## config.mk

```make
export PLATFORM = asap7
export DESIGN_NAME = sar_adc_ctrl
export DESIGN_NICKNAME = d
export VERILOG_FILES = /design/src/rtl/sar_adc_ctrl.sv
export SDC_FILE = /design/constraint.sdc
export NUM_CORES = 1
export LEC_CHECK = 0
export ABC_AREA = 1
export BUFFER_PORTS_ARGS = -buffer_cell BUFx3_ASAP7_75t_R
export CAP_MARGIN = 20
export CORE_UTILIZATION = 30
export CORNER = BC
export DETAILED_ROUTE_END_ITERATION = 8
export HOLD_SLACK_MARGIN = 6.0
export SLEW_MARGIN = 20
export SYNTH_ARGS = -nofsm -noshare
export SYNTH_HDL_FRONTEND = slang
export SYNTH_SLANG_ARGS = --single-unit
```

## constraint.sdc

```tcl
# times in ps, capacitances in fF
create_clock -name clk -period 170 [get_ports clk]
set_clock_uncertainty 5 [all_clocks]
set_input_delay 8.5 -clock clk [delete_from_list [all_inputs] [get_ports clk]]
set_output_delay 8.5 -clock clk [all_outputs]
set_load 3 [all_outputs]
```

## src/rtl/sar_adc_ctrl.sv

```systemverilog
// sar_adc_ctrl - successive-approximation ADC sequencer.
//
// Drives a PWM DAC (enable / period / duty) and reads an external analog
// comparator. Each trial bit is written to the DAC, held for SETTLE_CYCLES so
// the RC filter settles, then judged against the synchronised comparator.
// The result is built MSB-first.
//
// Optional build macro: SAR_ADC_AVG_EN
//   When defined, four back-to-back conversions are summed and the truncated
//   mean is reported with a single done pulse.
//
// Ports:
//   clk, reset_n    system clock, asynchronous active-low reset
//   start           conversion request, only looked at in IDLE
//   cont            1 = restart automatically after each result
//   comp_in         asynchronous comparator, 1 = Vin > Vdac
//   dac_enable      PWM DAC enable (0 only while in reset)
//   dac_count       PWM period, constant all-ones
//   dac_duty        PWM duty for the current trial
//   busy            high while a conversion is in progress (SET/SETTLE/SAMPLE)
//   done            one-cycle pulse when result updates
//   result          last completed conversion
module sar_adc_ctrl #(
    parameter int WIDTH         = 12,
    parameter int SETTLE_CYCLES = 4096
) (
    input  logic             clk,
    input  logic             reset_n,
    input  logic             start,
    input  logic             cont,
    input  logic             comp_in,
    output logic             dac_enable,
    output logic [WIDTH-1:0] dac_count,
    output logic [WIDTH-1:0] dac_duty,
    output logic             busy,
    output logic             done,
    output logic [WIDTH-1:0] result
);

    localparam int CW = $clog2(SETTLE_CYCLES);
    localparam int IW = (WIDTH > 1) ? $clog2(WIDTH) : 1;

    typedef enum logic [2:0] {S_IDLE, S_SET, S_SETTLE, S_SAMPLE, S_DONE} state_t;

    state_t           state, state_nxt;
    logic [WIDTH-1:0] trial;
    logic [IW-1:0]    bit_idx;
    logic [CW-1:0]    settle_cnt;
    logic             comp_m, comp_s;
    logic [WIDTH-1:0] bit_mask;
    logic [WIDTH-1:0] trial_fin;

`ifdef SAR_ADC_AVG_EN
    logic [1:0]       conv_cnt;
    logic [WIDTH+1:0] acc;
    logic [WIDTH+1:0] acc_sum;
    logic             fin;      // set when the DONE being entered reports
`endif

    assign dac_count = '1;
    assign bit_mask  = WIDTH'(1) << bit_idx;
    // Trial word after judging the current bit; also what result captures,
    // so result and done both appear on the edge that enters DONE.
    assign trial_fin = comp_s ? trial : (trial & ~bit_mask);

`ifdef SAR_ADC_AVG_EN
    assign acc_sum = acc + {2'b00, trial_fin};
`endif

    // Two-flop synchroniser for the asynchronous comparator.
    always_ff @(posedge clk or negedge reset_n) begin
        if (!reset_n) begin
            comp_m <= 1'b0;
            comp_s <= 1'b0;
        end else begin
            comp_m <= comp_in;
            comp_s <= comp_m;
        end
    end

    // State register
    always_ff @(posedge clk or negedge reset_n) begin
        if (!reset_n) state <= S_IDLE;
        else          state <= state_nxt;
    end

    // Next-state logic
    always_comb begin
        state_nxt = state;
        case (state)
            S_IDLE:   if (start) state_nxt = S_SET;
            S_SET:    state_nxt = S_SETTLE;
            S_SETTLE: if (settle_cnt == CW'(SETTLE_CYCLES - 1)) state_nxt = S_SAMPLE;
            S_SAMPLE: state_nxt = (bit_idx == '0) ? S_DONE : S_SET;
            S_DONE: begin
`ifdef SAR_ADC_AVG_EN
                // Intermediate conversions of an average always continue.
                if (!fin)      state_nxt = S_SET;
                else
`endif
                if (cont)      state_nxt = S_SET;
                else           state_nxt = S_IDLE;
            end
            default:  state_nxt = S_IDLE;
        endcase
    end

    // Outputs
    always_comb begin
        busy = (state == S_SET) || (state == S_SETTLE) || (state == S_SAMPLE);
`ifdef SAR_ADC_AVG_EN
        done = (state == S_DONE) && fin;
`else
        done = (state == S_DONE);
`endif
    end

    // Datapath
    always_ff @(posedge clk or negedge reset_n) begin
        if (!reset_n) begin
            dac_enable <= 1'b0;
            dac_duty   <= '0;
            result     <= '0;
            trial      <= '0;
            bit_idx    <= '0;
            settle_cnt <= '0;
`ifdef SAR_ADC_AVG_EN
            conv_cnt   <= '0;
            acc        <= '0;
            fin        <= 1'b0;
`endif
        end else begin
            dac_enable <= 1'b1;
            case (state)
                S_IDLE: begin
                    if (start) begin
                        trial   <= '0;
                        bit_idx <= IW'(WIDTH - 1);
                    end
                end
                S_SET: begin
                    dac_duty   <= trial | bit_mask;
                    trial      <= trial | bit_mask;
                    settle_cnt <= '0;
                end
                S_SETTLE: settle_cnt <= settle_cnt + 1'b1;
                S_SAMPLE: begin
                    trial <= trial_fin;
                    if (bit_idx == '0) begin
`ifdef SAR_ADC_AVG_EN
                        if (conv_cnt == 2'd3) begin
                            result   <= acc_sum[WIDTH+1:2];
                            acc      <= '0;
                            conv_cnt <= '0;
                            fin      <= 1'b1;
                        end else begin
                            acc      <= acc_sum;
                            conv_cnt <= conv_cnt + 2'd1;
                            fin      <= 1'b0;
                        end
`else
                        result <= trial_fin;
`endif
                    end else begin
                        bit_idx <= bit_idx - 1'b1;
                    end
                end
                S_DONE: begin
                    trial   <= '0;
                    bit_idx <= IW'(WIDTH - 1);
                end
                default: ;
            endcase
        end
    end

endmodule

```

==> key figures <==
Run status
  – Status: finished, violations left
  – Failing checks: negative setup slack

Route
  – Routed wire length: 920 um
  – Via count: 3386
  – M3 wire len: 433 um
  – Routed Antenna Nets: 0
  – DRT M2 WL: 388 um
  – DRT iter0 DRCs: 38
  – Avg WL per Cell: 1.52 um
  – Residual DRC: 0
  – M4 wire len: 69 um
  – Via-to-Cell Ratio: 5.61
  – TritonRoute pass-1 iters: 2

Pwr
  – Tot Pwr: 3.11 mW
  – P_leak: 33.3 nW
  – Worst vdd ir: 8.86 mV
  – Power Density: 48500 mW/mm2

Logic synthesis
  – Mapped Cells: 359
  – Syn avg cell area: 0.137 um2
  – Post-synthesis async set-or-reset flop share: 1.00
  – Register bit count reported by yosys: 58
  – Sequential cell area fraction in the yosys report: 0.448
  – Predominant post-synthesis flop cell: DFFASRHQNx1
  – Syn Std Cell Area: 49.1 um2
  – Yosys cell types: 27
  – Synth warn: 1

Timing
  – Fin. Hold Viols: 0
  – Final setup vio count: 3
  – Hold slack: 10.0 ps
  – Unrepaired setup endpoints after global routing: true
  – Min Tclk post-route: 174 ps
  – Slew Viols, Final: 0
  – Setup WS post-layout: -4.13 ps
  – Relative slew margins: 0.369
  – Final worst path period share: 1.02
  – Worst-margin pin slew: 202 ps
  – Max Freq: 5.74 GHz

Worst setup path
  – Crit. End Element: output pin
  – FF-to-FF setup slack: -0.7 ps
  – R2r worst-path depth: 7
  – Origin of the critical flop-to-flop path: state[0]
  – CP Max Fanout: 3
  – Crit path arrival time: 161 ps
  – Worst r2r dst: bit_idx[0]
  – Req. time, crit path: 157 ps
  – Worst setup SP type: register
  – Crit Path Class: reg -> out

Place
  – Dpl hpwl: 682 um
  – IO buf count: 31
  – Post-place setup slack: -0.762 ps
  – Area post-placement: 59.7 um2
  – GP Congestion: 0.526

Global routing
  – Vias in the first global route: 3233
  – First-pass GRT wire length: 1.51 mm
  – Gr usage total: 0.0552
  – Largest net degree at the start of global routing: 59
  – Overflow after GRT: 0

Die
  – Die X: 14.8 um
  – Total core area: 162 um2
  – Initial Utilization: 0.304
  – Die ar.: 219 um2
  – I/O pins: 44
  – Rows: 47
  – Chip Height: 14.8 um

Flow run
  – Max Cap Viol: 0

Worst hold path
  – Hold_sp: cont
  – Hold Path Class: in -> reg
  – Worst Hold Depth: 6
  – Hold Crit Endpoint: state[0]

Clock network
  – CTS tree: built
  – H-tree depth: 3
  – Root Buffer: BUFx4
  – Clock Latency Late Sink: 47 ps
  – Clock transition at the registers of the reported paths: 15 ps
  – Clock Path Buffers: 2
  – TritonCTS Sinks: 58
  – CTS Buf Count: 9

Layout
  – Layout cell share with drive strength beyond 1: 0.312
  – # diodes: 0
  – Finished Cell Area: 64.1 um2
  – P&R area growth vs syn: 30.5%
  – Nets: 510
-- cell usage in the layout (no fill, tap or decap) --
cell         synthesis  layout
AND2x2              11       9
BUFx4                0       9
NAND2x2              4      10
NOR2x1              38      37
AO21x1              18      16
AND2x4               0       2
BUFx8                0       2
AO21x2               0       2
OR2x2                5       5
TIEHIx1              1      71
BUFx12f              0       1
BUFx3                4      64
BUFx4f               0       1
INVx1               50      49
NAND3x1              9       9
NOR3x1               2       2
INVx2                4       4
OAI22x1              3       3
XOR2x2               1       1
AOI21x1             34      34
XNOR2x2              2       2
AND4x1               1       1
BUFx2               18      10
BUFx12               0       2
NOR2x2               2       3
NAND2x1             45      39
AND3x1              10      10
OA21x2              15      15
INVx3                1       5
INVx4                1       1
DFFASRHQNx1         58      58
AO22x1               1       1
OAI21x1             20      20
BUFx6f               0      11
OR4x1                1       1
-- cell type report --
class                           instances  area (um2)
Tie cell                               71        3.11
Inverter                               56        2.61
Clock buffer                           13        1.74
Tap cell                               94        2.74
Timing Repair Buffer                   87        8.31
Fill cell                             821        97.6
Multi-Input combinational cell        222        23.4
Sequential cell                        58        22.0
Clock inverter                          3       0.219
-- worst max path at each step --
stage	slack [ps]	endpoint	cells after the start	start
floorplan	-20	result[11]	5	state[2]
global placement	2	bit_idx[0]	7	state[0]
detailed placement	-0.8	settle_cnt[5]	6	state[2]
CTS	-4	busy	4	state[0]
global route	-10	busy	4	state[1]
finish	-4	busy	4	state[0]
-- critical path, cell delays in order, from the launching register on --
cell and delay (ps):
DFFASRHQNx1 51, NAND2x1 18, BUFx3 19, AND2x4 14, BUFx6f 12
-- power by group --
| group | total, mW | switching (mW) | internal, mW |
|---|---|---|---|
| Clock | 0.467 | 0.201 | 0.266 |
| Sequential | 0.845 | 0.152 | 0.693 |
| Combinational | 1.80 | 0.989 | 0.808 |
| Total | 3.11 | 1.34 | 1.77 |
-- cells in the mapped netlist (9+ instances only) --
cell type | count | area [um2]
DFFASRHQNx1 | 58 | 22.0
INVx1 | 50 | 2.19
NAND2x1 | 45 | 3.94
NOR2x1 | 38 | 3.32
AOI21x1 | 34 | 3.97
OAI21x1 | 20 | 2.33
AO21x1 | 18 | 1.57
BUFx2 | 18 | 1.31
OA21x2 | 15 | 1.53
AND2x2 | 11 | 0.962
AND3x1 | 10 | 0.875
NAND3x1 | 9 | 1.44
-- what timing repair did --
item	4_1_cts	5_1_grt
pin swaps	5	10
gates cloned	0	2
hold endpoints to repair	60	0
setup buffers	6	3
setup endpoints to repair	13	32
resized for setup	2	13
hold buffers	10	0
-- cell families after synthesis --
family / Yosys count / synth area share
AND/OR/NAND/NOR: 128 / 0.252
AO/OA/AOI/OAI: 91 / 0.203
buffers and inverters: 78 / 0.0864
flip-flops: 58 / 0.448
XOR/XNOR: 3 / 0.00980
other: 1 / 0.000891
-- sequential cells by signal, summed over array words and instances, names as in the netlist --
| name | count |
|---|---|
| comp_s | 1 |
| comp_m | 1 |
| dac_enable | 1 |
| result | 12 |
| bit_idx | 4 |
| state | 3 |
| settle_cnt | 12 |
| trial | 12 |
| dac_duty | 12 |
-- metal layers --
metal	global-route usage	share of wire	vias up
M3	0.102	0.47	132
M1	-	-	1342
M4	0.0199	0.075	26
M2	0.127	0.42	1886
M6	0	0	0
M7	0	0	-
M5	0.0219	0.032	0
-- stage by stage --
stage | TNS [ps] | util | instances
finish | -6.29 | 0.396 | 604
global route | -81.5 | 0.396 | 604
CTS | -6.42 | 0.390 | 599
detailed placement | -1.50 | 0.369 | 567
global placement | 0 | 0.369 | 567
floorplan | -451 | - | 429
No activity file was read; power rests on OpenSTA's default activity.
